File: src/rtl/traffic_phase_scheduler.sv
// Round-robin arbiter and phase sequencer for the intersection light executor.
// Sensor requests are synchronised, edge-detected and held pending until their phase command transfers.
module traffic_phase_scheduler #(
  parameter int TICK_DIV  = 50000000,
  parameter int MAIN_MIN  = 6,
  parameter int GO_SEC    = 6,
  parameter int ARROW_SEC = 4,
  parameter int MAX_BURST = 3
) (
  input  logic       clk,
  input  logic       rst_n,
  input  logic [4:0] sensors,
  output logic       phase_valid,
  output logic [2:0] phase_id,
  output logic [3:0] phase_dur,
  input  logic       phase_ready,
  input  logic       phase_done,
  output logic [4:0] pending,
  output logic       busy,
  output logic [2:0] dbg_state
);

  localparam int DIV_W = (TICK_DIV > 1) ? $clog2(TICK_DIV) : 1;
  localparam logic [DIV_W-1:0] DIV_LAST = DIV_W'(TICK_DIV - 1);
  localparam logic [3:0] MAIN_DUR  = 4'(MAIN_MIN);
  localparam logic [3:0] ARROW_DUR = 4'(ARROW_SEC);
  localparam logic [3:0] GO_DUR    = 4'(GO_SEC);

  typedef enum logic [2:0] {
    S_ISSUE_MAIN = 3'd0,
    S_MAIN       = 3'd1,
    S_ARB        = 3'd2,
    S_ISSUE      = 3'd3,
    S_RUN        = 3'd4
  } state_t;

  state_t           state_q, state_d;
  logic [4:0]       sync1_q, sync1_d, sync2_q, sync2_d, prev_q, prev_d;
  logic [4:0]       pending_q, pending_d;
  logic [DIV_W-1:0] div_q, div_d;
  logic [3:0]       sec_q, sec_d;
  logic [2:0]       rr_q, rr_d, grant_q, grant_d, burst_q, burst_d;
  logic             valid_q, valid_d;
  logic [2:0]       id_q, id_d;
  logic [3:0]       dur_q, dur_d;

  logic [4:0] rise, pend_now, clr;
  logic       tick, xfer, arb_found;
  logic [2:0] arb_g, cand;
  logic [3:0] cand_sum;

  function automatic logic [3:0] dur_of(input logic [2:0] id);
    if (id == 3'd0) return MAIN_DUR;
    if (id <= 3'd2) return ARROW_DUR;
    return GO_DUR;
  endfunction

  always_comb begin
    rise     = sync2_q & ~prev_q;
    pend_now = pending_q | rise;
    tick     = (div_q == DIV_LAST);
    xfer     = valid_q & phase_ready;

    // Round-robin search starting at rr; a same-cycle edge is already eligible.
    arb_found = 1'b0;
    arb_g     = 3'd0;
    cand_sum  = 4'd0;
    cand      = 3'd0;
    for (int k = 0; k < 5; k++) begin
      cand_sum = {1'b0, rr_q} + 4'(k);
      if (cand_sum >= 4'd5) cand_sum = cand_sum - 4'd5;
      cand = cand_sum[2:0];
      if (!arb_found && pend_now[cand]) begin
        arb_found = 1'b1;
        arb_g     = cand;
      end
    end

    state_d = state_q;
    sync1_d = sensors;
    sync2_d = sync1_q;
    prev_d  = sync2_q;
    div_d   = tick ? '0 : div_q + 1'b1;
    sec_d   = sec_q;
    rr_d    = rr_q;
    grant_d = grant_q;
    burst_d = burst_q;
    valid_d = valid_q;
    id_d    = id_q;
    dur_d   = dur_q;
    clr     = 5'd0;

    case (state_q)
      S_ISSUE_MAIN: begin
        if (xfer) begin
          valid_d = 1'b0;
          sec_d   = 4'd0;
          burst_d = 3'd0;
          state_d = S_MAIN;
        end else begin
          valid_d = 1'b1;
          id_d    = 3'd0;
          dur_d   = dur_of(3'd0);
        end
      end
      S_MAIN: begin
        if (tick && sec_q != 4'hF) sec_d = sec_q + 4'd1;
        if (int'(sec_q) >= MAIN_MIN && pend_now != 5'd0) state_d = S_ARB;
      end
      S_ARB: begin
        if (arb_found) begin
          grant_d = arb_g;
          id_d    = arb_g + 3'd1;
          dur_d   = dur_of(arb_g + 3'd1);
          valid_d = 1'b1;
          state_d = S_ISSUE;
        end else begin
          state_d = S_ISSUE_MAIN;
        end
      end
      S_ISSUE: begin
        if (xfer) begin
          valid_d      = 1'b0;
          clr[grant_q] = 1'b1;
          rr_d         = (grant_q == 3'd4) ? 3'd0 : grant_q + 3'd1;
          burst_d      = burst_q + 3'd1;
          state_d      = S_RUN;
        end
      end
      S_RUN: begin
        if (phase_done) begin
          if (pend_now != 5'd0 && int'(burst_q) < MAX_BURST) state_d = S_ARB;
          else state_d = S_ISSUE_MAIN;
        end
      end
      default: state_d = S_ISSUE_MAIN;
    endcase

    // A new edge on the bit being cleared wins, so the request is not lost.
    pending_d = (pending_q & ~clr) | rise;
  end

  always_ff @(posedge clk or negedge rst_n) begin
    if (!rst_n) begin
      state_q   <= S_ISSUE_MAIN;
      sync1_q   <= 5'd0;
      sync2_q   <= 5'd0;
      prev_q    <= 5'd0;
      pending_q <= 5'd0;
      div_q     <= '0;
      sec_q     <= 4'd0;
      rr_q      <= 3'd0;
      grant_q   <= 3'd0;
      burst_q   <= 3'd0;
      valid_q   <= 1'b0;
      id_q      <= 3'd0;
      dur_q     <= 4'd0;
    end else begin
      state_q   <= state_d;
      sync1_q   <= sync1_d;
      sync2_q   <= sync2_d;
      prev_q    <= prev_d;
      pending_q <= pending_d;
      div_q     <= div_d;
      sec_q     <= sec_d;
      rr_q      <= rr_d;
      grant_q   <= grant_d;
      burst_q   <= burst_d;
      valid_q   <= valid_d;
      id_q      <= id_d;
      dur_q     <= dur_d;
    end
  end

  assign phase_valid = valid_q;
  assign phase_id    = id_q;
  assign phase_dur   = dur_q;
  assign pending     = pending_q;
  assign busy        = (state_q != S_MAIN);
  assign dbg_state   = state_q;

endmodule

File: config.mk
export PLATFORM = ihp-sg13g2
export DESIGN_NAME = traffic_phase_scheduler
export DESIGN_NICKNAME = d
export VERILOG_FILES = /design/src/rtl/traffic_phase_scheduler.sv
export SDC_FILE = /design/constraint.sdc
export NUM_CORES = 1
export LEC_CHECK = 0
export ABC_CLOCK_PERIOD_IN_PS = 2200
export BUFFER_PORTS_ARGS = -buffer_cell sg13g2_buf_2
export CAP_MARGIN = 20
export CORE_UTILIZATION = 51
export CTS_CLUSTER_SIZE = 5
export DETAILED_ROUTE_END_ITERATION = 10
export GPL_TIMING_DRIVEN = 0
export PLACE_DENSITY = 0.68
export SLEW_MARGIN = 20
export SYNTH_ARGS = -nofsm -noshare
export SYNTH_HDL_FRONTEND = slang
export SYNTH_SLANG_ARGS = --single-unit
export TNS_END_PERCENT = 30
File: constraint.sdc
create_clock -name clk -period 2.2 [get_ports clk]
set_input_delay 0.11 -clock clk [delete_from_list [all_inputs] [get_ports clk]]
set_output_delay 0.11 -clock clk [all_outputs]
set_load 0.1 [all_outputs]
==> impl_metrics.ini, run 1 <==
[status]
outcome = finished with violations
violations = fanout limit

[sta]
fmaxAchievable_ghz = 0.498
tightest_slew_ps = 303
period_share = 0.912
maxSlewViolCount = 0
finalWorstSetupSlack_ps = 193
fin_worst_skew_ps = 7.46
drv_fanout = 1
hold_viol = 0
setup_viol = 0
whs_ps = 9.61
max_slew_margin = 0.879
rsz0062_at_grt = false
fin_setup_tns_ps = 0
fin_crit_ps = 2010

[synth]
yosys.area.top_type = dfrbpq_1
ys_types = 36
muxShareOfSynthArea = 0.0135
synthSimpleGateAreaFrac = 0.251
synth_compound_area_frac = 0.145
ys_seq_elements = 68
synth_cells = 418
synthTopCellsByCount = dfrbpq_1 (68), nand2_1 (41), o21ai_1 (39)
synth_area_per_cell_um2 = 16.0
ys_warn_count = 1
synth_comb_area_leader = simple AND/OR/NAND/NOR gates
synthFlopType = dfrbpq_1
yosys.area.top_type_share = 0.497
synth-xor-area-share = 0.0476
synth.most_common_cell = dfrbpq_1
ys_seq_area_frac = 0.497
yosys-top-cells-area = dfrbpq_1 (50%), o21ai_1 (5.3%), nand2_1 (4.4%)
syn_area_um2 = 6700

[pwr]
p_total_mw = 4.62
power.density_nw_per_um2 = 602
ir_drop_mv = 7.31
p_leak_nw = 346

[floorplan]
rows = 29
start_util = 0.535
core_area_um2 = 12500
io_pins = 26
die_area_um2 = 22400
tap_cells = 0
dieHeight_um = 150
die_w_um = 150

[route]
ant_nets = 0
first_pass_iters = 4
drc = 0
vias = 3191
vias_per_cell = 6.32
wire_per_inst_um = 22.5
drt_wl_total_mm = 11.4
drt_iter0_markers = 247

[layout]
fillers = 659
antenna_cells = 0
drive_gt1_frac = 0.119
num-nets-final = 504
syn2layout_area_growth_pct = 14.5

[place]
dp_slack_ps = 62.7
portBuffers = 23
dp_hpwl_mm = 8.53
gp_congestion = 0.522

[worst_hold_path]
hold-path-endpoint = dbg_state[2]$_DFFE_PN0P_
holdPathStages = 3
min_path_type = in2reg
min_from = phase_done

[cts]
clockRootBuffer = buf_4
clockBufferDepth = 2
clock_latency_ps = 330
clk_pin_slew_worst_paths_ps = 30
numClockSinks = 68
numCtsBuffers = 17
tritoncts = done
htree_levels = 4

[global_route]
grt_overflow = 0
grt_pass1_wl_mm = 18.9
track_usage = 0.0737
grt_max_degree = 17
antenna_found_initial = 0
first_global_vias = 3139

[setup_path]
worstPathMaxFanout = 8
crit_type = reg2reg
r2r_slack_ps = 190
reg2reg_from = rr_q[2]$_DFFE_PN0P_
reg2reg_depth = 12
r2r-end = phase_id[0]$_DFFE_PN0P_
worst_ep_arrival_time_ps = 2220
start_kind = flip-flop
end_kind = flip-flop
required_ps = 2410

[flow_run]
maxCapViolCount = 0
-- cell usage in the layout, fill, tap and decap left out, types with 4 or more instances in the layout --
cell type | netlist | layout
nand2b_1 | 17 | 17
and4_1 | 4 | 4
and2_1 | 10 | 10
buf_8 | 1 | 17
nor2_1 | 32 | 32
nor2b_1 | 15 | 15
xor2_1 | 9 | 9
a22oi_1 | 13 | 13
buf_2 | 5 | 32
dlygate4sd3_1 | 0 | 5
or2_1 | 4 | 4
a21o_1 | 11 | 11
nand4_1 | 12 | 12
nor3_1 | 7 | 7
dfrbpq_1 | 68 | 68
o21ai_1 | 39 | 39
mux2_1 | 5 | 5
buf_1 | 8 | 33
or3_1 | 4 | 4
nand3b_1 | 4 | 4
a21oi_1 | 23 | 23
inv_1 | 26 | 38
nand2_1 | 41 | 41
xnor2_1 | 13 | 13
a221oi_1 | 8 | 8
nand3_1 | 23 | 23
-- registers in the layout, summed over array words and instances (netlist names), 4 cells and up --
signal and cells:
div_q 26, pending 5, prev_d 5, prev_q 5, sec_q 4, sync1_q 5
-- worst max path at each step --
stage	startpoint	to	slack (ps)	cells past startpoint
after global routing	rr_q[2]$_DFFE_PN0P_	phase_id[0]$_DFFE_PN0P_	30	13
after detailed placement	rr_q[2]$_DFFE_PN0P_	phase_id[0]$_DFFE_PN0P_	60	13
after floorplan	dbg_state[1]$_DFFE_PN0P_	sec_q[1]$_DFFE_PN0P_	390	8
after CTS	rr_q[2]$_DFFE_PN0P_	phase_id[0]$_DFFE_PN0P_	50	13
final	rr_q[2]$_DFFE_PN0P_	phase_id[0]$_DFFE_PN0P_	190	12
after global placement	rr_q[2]$_DFFE_PN0P_	phase_id[0]$_DFFE_PN0P_	310	10
-- power breakdown --
group          switching (mW)  total, mW  internal [mW]
sequential              0.121       2.04           1.92
combinational            1.07       1.66          0.598
clock                   0.348      0.912          0.564
-- cell type report --
type / instances / area [um^2] / area share
tie cells: 2 / 14.5 / 0.00189
repair buffers: 57 / 508 / 0.0662
clock inverters: 12 / 65.3 / 0.00851
plain buffers: 16 / 156 / 0.0203
flip-flops and latches: 68 / 3330 / 0.434
multi-input cells: 307 / 3070 / 0.400
clock buffers: 17 / 392 / 0.0511
inverters: 26 / 142 / 0.0184
-- repair_timing --
action / 4_1_cts / 5_1_grt
endpoints found under the hold margin: 5 / 0
setup buffers: 0 / 4
gates resized for setup: 0 / 4
endpoints found under the setup margin: 0 / 8
hold buffers: 5 / 0
-- per-stage QoR --
| step | utilization | cell area (um^2) | std cells |
|---|---|---|---|
| 6_report | 0.613 | 7670 | 505 |
| 5_1_grt | 0.613 | 7670 | 505 |
| 4_1_cts | 0.610 | 7640 | 501 |
| 3_5_place_dp | 0.567 | 7100 | 467 |
| 3_3_place_gp | 0.552 | 6920 | 442 |
| 2_1_floorplan | - | 6710 | 419 |
-- critical path, cell delays in order (launching register included) --
cell and delay [ps]:
dfrbpq_1 210, buf_4 100, buf_2 110, inv_1 130, nand3_1 100, mux2_1 150, a22oi_1 210, nand4_1 240
nor4_2 220, nor4_2 90, buf_2 130, nor2b_2 90, a21o_1 120
-- per-layer routing --
metal / global-route usage / routed length [um]
Metal2: 0.195 / 6320
Metal3: 0.108 / 4640
Metal4: 0.00144 / 383
Metal5: 0 / 0
-- cell families (layout without fill, tap and decap cells) --
| kind of cell | Yosys count | in the layout |
|---|---|---|
| xor gates and xnor gates | 22 | 22 |
| and+or+nand+nor | 185 | 185 |
| muxes | 5 | 5 |
| DFF | 68 | 68 |
| other | 1 | 2 |
| buffers and inverters | 42 | 128 |
| AOI/OAI and AO/OA | 95 | 95 |
Note: power is estimated with default switching activity, not from simulation.
==> run 2, diff against run 1 <==
- CORE_ASPECT_RATIO: default -> 0.6
==> impl_metrics.ini, run 2 (synthesis gave the netlist of run 1 again) <==
[status]
outcome = finished with violations
violations = fanout limit

[sta]
fin_crit_ps = 2110
whs_ps = 66.9
fin_setup_tns_ps = 0
finalWorstSetupSlack_ps = 94.3
max_slew_margin = 0.847
fmaxAchievable_ghz = 0.475
maxSlewViolCount = 0
setup_viol = 0
hold_viol = 0
tightest_slew_ps = 383
fin_worst_skew_ps = 7.63
period_share = 0.957
rsz0062_at_grt = true
drv_fanout = 1

[cts]
clk_pin_slew_worst_paths_ps = 30
numCtsBuffers = 17
clock_latency_ps = 290
clockRootBuffer = buf_8
htree_levels = 4
tritoncts = done
clockBufferDepth = 2
numClockSinks = 68

[global_route]
first_global_vias = 3330
grt_pass1_wl_mm = 19.7
grt_max_degree = 17
antenna_found_initial = 0
grt_overflow = 0
track_usage = 0.0742

[route]
drc = 0
drt_wl_total_mm = 12.1
wire_per_inst_um = 23.8
drt_iter0_markers = 154
ant_nets = 0
first_pass_iters = 4
vias = 3284
vias_per_cell = 6.48

[worst_hold_path]
holdPathStages = 3
min_from = phase_done
min_path_type = in2reg
hold-path-endpoint = dbg_state[2]$_DFFE_PN0P_

[floorplan]
dieHeight_um = 124
rows = 23
die_area_um2 = 22700
start_util = 0.523
die_w_um = 183
tap_cells = 0
io_pins = 26
core_area_um2 = 12800

[place]
dp_hpwl_mm = 9.03
portBuffers = 23
gp_congestion = 0.474
dp_slack_ps = -10.3
place_area_um2 = 7100

[pwr]
p_leak_nw = 353
ir_drop_mv = 8.34
power.density_nw_per_um2 = 657

[layout]
fillers = 640
drive_gt1_frac = 0.118
regMostFlops = div_q
final_util = 0.628
antenna_cells = 0
stdcell_area_um2 = 8050
num-nets-final = 506
final_common_cell = dfrbpq_1
largest_register_ffs = 26
layout_common_cells = dfrbpq_1 (68), nand2_1 (41), o21ai_1 (39)
syn2layout_area_growth_pct = 20.1

[setup_path]
worstPathMaxFanout = 8
start_kind = flip-flop
worst_ep_arrival_time_ps = 2280
r2r_slack_ps = 90
reg2reg_depth = 12
crit_type = reg2reg
r2r-end = phase_id[1]$_DFFE_PN0P_
reg2reg_from = rr_q[2]$_DFFE_PN0P_
required_ps = 2370
end_kind = flip-flop

[flow_run]
maxCapViolCount = 0
## run 2: cell count changes in the layout (fill, tap and decap cells not counted)
cell,previous run,this run
buf_8,17,2
buf_16,0,16
buf_4,3,2
buf_1,33,35
## run 2: routing by layer
metal   track usage  wire length [um]  vias up  part of all wire
Metal5            0                17        -            0.0014
Metal3        0.140              6220       93              0.51
Metal1            -                 -     1667                 -
Metal4            0               266        4             0.022
Metal2        0.158              5580     1520              0.46
## run 2: worst max-delay path, cell delays in order, from the launching register on
cell and delay (ps):
dfrbpq_1 220, buf_4 120, buf_2 130, buf_2 110, buf_1 170, nand3_1 140
a221oi_1 250, or3_1 160, nand4_1 120, a21o_1 140, a21oi_1 170, xor2_1 150
mux2_1 120
## run 2: what timing repair did
action | 4_1_cts | 5_1_grt
endpoints found under the setup margin | 4 | 9
hold endpoints to repair | 5 | 0
cloned | 0 | 0
setup buffers | 2 | 4
hold buffers | 5 | 0
resized for setup | 0 | 3
pin swaps | 1 | 2
## run 2: report_power, final
part           internal [mW]  total (mW)  switching, mW
Clock                   1.10        1.55          0.448
Sequential              1.92        2.05          0.121
Combinational          0.601        1.69           1.09
Total                   3.63        5.29           1.66
## run 2: final cells by class
class | instances | area, um^2 | area share
Buffer | 16 | 156 | 0.0194
Clock buffer | 17 | 749 | 0.0931
Clock inverter | 12 | 65.3 | 0.00812
Inverter | 26 | 142 | 0.0176
Multi-Input combinational cell | 307 | 3070 | 0.381
Sequential cell | 68 | 3330 | 0.414
Tie cell | 2 | 14.5 | 0.00180
Timing Repair Buffer | 59 | 523 | 0.0649
## run 2: per-stage QoR
| step | std cells | power (mW) |
|---|---|---|
| after global routing | 507 | 5.53 |
| final | 507 | 5.29 |
| after global placement | 442 | 3.63 |
| after detailed placement | 467 | 3.69 |
| after CTS | 503 | 5.27 |
| after floorplan | 419 | 3.29 |
## run 2: worst max-delay path by stage
| stage | start | end | slack (ps) | cells after the start |
|---|---|---|---|---|
| 6_report | rr_q[2]$_DFFE_PN0P_ | phase_id[1]$_DFFE_PN0P_ | 90 | 12 |
| 5_1_grt | rr_q[2]$_DFFE_PN0P_ | phase_id[1]$_DFFE_PN0P_ | -60 | 12 |
| 4_1_cts | rr_q[2]$_DFFE_PN0P_ | phase_dur[1]$_DFFE_PN0P_ | 30 | 14 |
| 3_5_place_dp | rr_q[2]$_DFFE_PN0P_ | phase_dur[1]$_DFFE_PN0P_ | -10 | 13 |
| 3_3_place_gp | rr_q[2]$_DFFE_PN0P_ | phase_dur[1]$_DFFE_PN0P_ | 260 | 10 |
| 2_1_floorplan | dbg_state[1]$_DFFE_PN0P_ | sec_q[1]$_DFFE_PN0P_ | 390 | 8 |
==> run 3, diff against run 2 <==
- ABC_CLOCK_PERIOD_IN_PS: 2200 -> 1900
- PLACE_DENSITY: 0.68 -> 0.71
- SLEW_MARGIN: 20 -> default
- clock period: 2.2 -> 1.9 ns (I/O delays scaled with it)
==> impl_metrics.ini, run 3 (synthesis gave the netlist of run 1 again) <==
[global_route]
first_global_vias = 3466
grtUsagemetal3 = 0.142
track_usage = 0.0795
use_metal4 = 0.000397
antenna_found_initial = 0
top_usage_layer = Metal2
grt_overflow = 0
grt_max_degree = 17
grt_pass1_wl_mm = 20.9
grt_util_metal2 = 0.179

[route]
vias = 3438
first_pass_iters = 4
metal4_length_um = 745
ant_nets = 0
drt-metal2-wl_mm = 6.20
drc = 0
wire_per_inst_um = 24.9
route.metal3.wl_mm = 6.21
drt_wl_total_mm = 13.2
vias_per_cell = 6.50
drt_iter0_markers = 136

[place]
portBuffers = 23
dp_slack_ps = -337
dp_hpwl_mm = 9.33
gp_congestion = 0.493

[sta]
fin_setup_tns_ps = 0
fmaxAchievable_ghz = 0.535
hold_viol = 0
fin_worst_skew_ps = 8.13
tightest_slew_ps = 287
maxSlewViolCount = 0
finalWorstSetupSlack_ps = 30.8
setup_viol = 0
drv_fanout = 1
rsz0062_at_grt = true
period_share = 0.984
max_slew_margin = 0.886
fin_crit_ps = 1870

[layout]
drive_gt1_frac = 0.151
largest_register_ffs = 26
antenna_cells = 0
syn2layout_area_growth_pct = 24.8
num-nets-final = 528
regMostFlops = div_q
final_common_cell = dfrbpq_1
layout_common_cells = dfrbpq_1 (65), buf_1 (52), nand2_1 (40)

[floorplan]
core_area_um2 = 12800
tap_cells = 0
io_pins = 26
start_util = 0.523
rows = 23
die_w_um = 183
die_area_um2 = 22700
dieHeight_um = 124

[cts]
clock_latency_ps = 300
numClockSinks = 68
numCtsBuffers = 17
clk_pin_slew_worst_paths_ps = 30
htree_levels = 4
tritoncts = done
clockRootBuffer = buf_8
clockBufferDepth = 2

[status]
violations = fanout limit
outcome = finished with violations

[setup_path]
crit_type = reg2reg
reg2reg_depth = 13
start_kind = flip-flop
worst_ep_arrival_time_ps = 2050
worstPathMaxFanout = 8
crit_cells = 13
crit_buf_inv = 4
worstPathCellList = buf_8 > buf_16 > xor2_1 > a21oi_1 > or4_1 > a22oi_1 > nand4_1 > nor4_2 > buf_2 > nor4_2 > buf_2 > nor2b_2 > a21o_1
r2r_slack_ps = 30
cpPeakStageDelay_ps = 220
endpoint = phase_id[0]$_DFFE_PN0P_
crit_family = simple AND/OR/NAND/NOR gates
end_kind = flip-flop
startpoint = rr_q[2]$_DFFE_PN0P_
reg2reg_from = rr_q[2]$_DFFE_PN0P_
r2r-end = phase_id[0]$_DFFE_PN0P_
required_ps = 2080
slowest_stage = nand4_1

[pwr]
power.density_nw_per_um2 = 764
p_leak_nw = 338
ir_drop_mv = 8.75
p_total_mw = 6.39

[flow_run]
maxCapViolCount = 0

[worst_hold_path]
min_path_type = in2reg
run 3: repair_timing:
action / in CTS / in global routing
hold buffers: 5 / 0
setup buffers: 17 / 13
hold endpoints to repair: 5 / 0
setup endpoints to repair: 11 / 15
pin swaps: 5 / 16
gates resized for setup: 12 / 22
run 3: tightest hold or removal path: cells and delay by family:
family / cells / cell delay (ps)
simple gates: 2 / 150
buf+inv: 1 / 50
run 3: how the worst min path moves through the flow:
stage	from	end	slack, ps	cells past startpoint
2_1_floorplan	sensors[0]	sync1_q[0]$_DFF_PN0_	130	0
3_3_place_gp	sync1_q[4]$_DFF_PN0_	prev_d[4]$_DFF_PN0_	190	0
3_5_place_dp	sync1_q[0]$_DFF_PN0_	prev_d[0]$_DFF_PN0_	180	0
4_1_cts	phase_done	dbg_state[2]$_DFFE_PN0P_	40	3
5_1_grt	phase_done	dbg_state[2]$_DFFE_PN0P_	50	3
6_report	phase_done	dbg_state[2]$_DFFE_PN0P_	50	3
run 3: layout make-up:
type / instances / area, um^2
buffer: 16 / 181
clock buffer: 17 / 749
clock inverter: 12 / 65.3
fill: 635 / 4450
inverter: 26 / 149
multi-input combinational: 307 / 3110
sequential: 68 / 3340
tie: 2 / 14.5
timing repair buffer: 81 / 760
run 3: report_power, final:
group,total (mW),switching (mW),internal [mW]
Combinational,2.22,1.36,0.859
Sequential,2.38,0.146,2.23
Clock,1.79,0.515,1.28
Total,6.39,2.02,4.37
run 3: stage by stage:
| stage | std cells | cell area (um^2) | hold WS (ps) | util |
|---|---|---|---|---|
| finish | 529 | 8370 | 54.9 | 0.653 |
| global route | 529 | 8370 | 46.3 | 0.653 |
| CTS | 519 | 8160 | 37.6 | 0.637 |
| detailed placement | 468 | 7110 | 185 | 0.555 |
| global placement | 442 | 6920 | 185 | 0.540 |
| floorplan | 419 | 6710 | 127 | - |
run 3: per-layer routing:
| layer | part of all wire | vias up |
|---|---|---|
| Metal1 | - | 1725 |
| Metal2 | 0.47 | 1558 |
| Metal3 | 0.47 | 153 |
| Metal4 | 0.057 | 2 |
| Metal5 | 0.00023 | - |
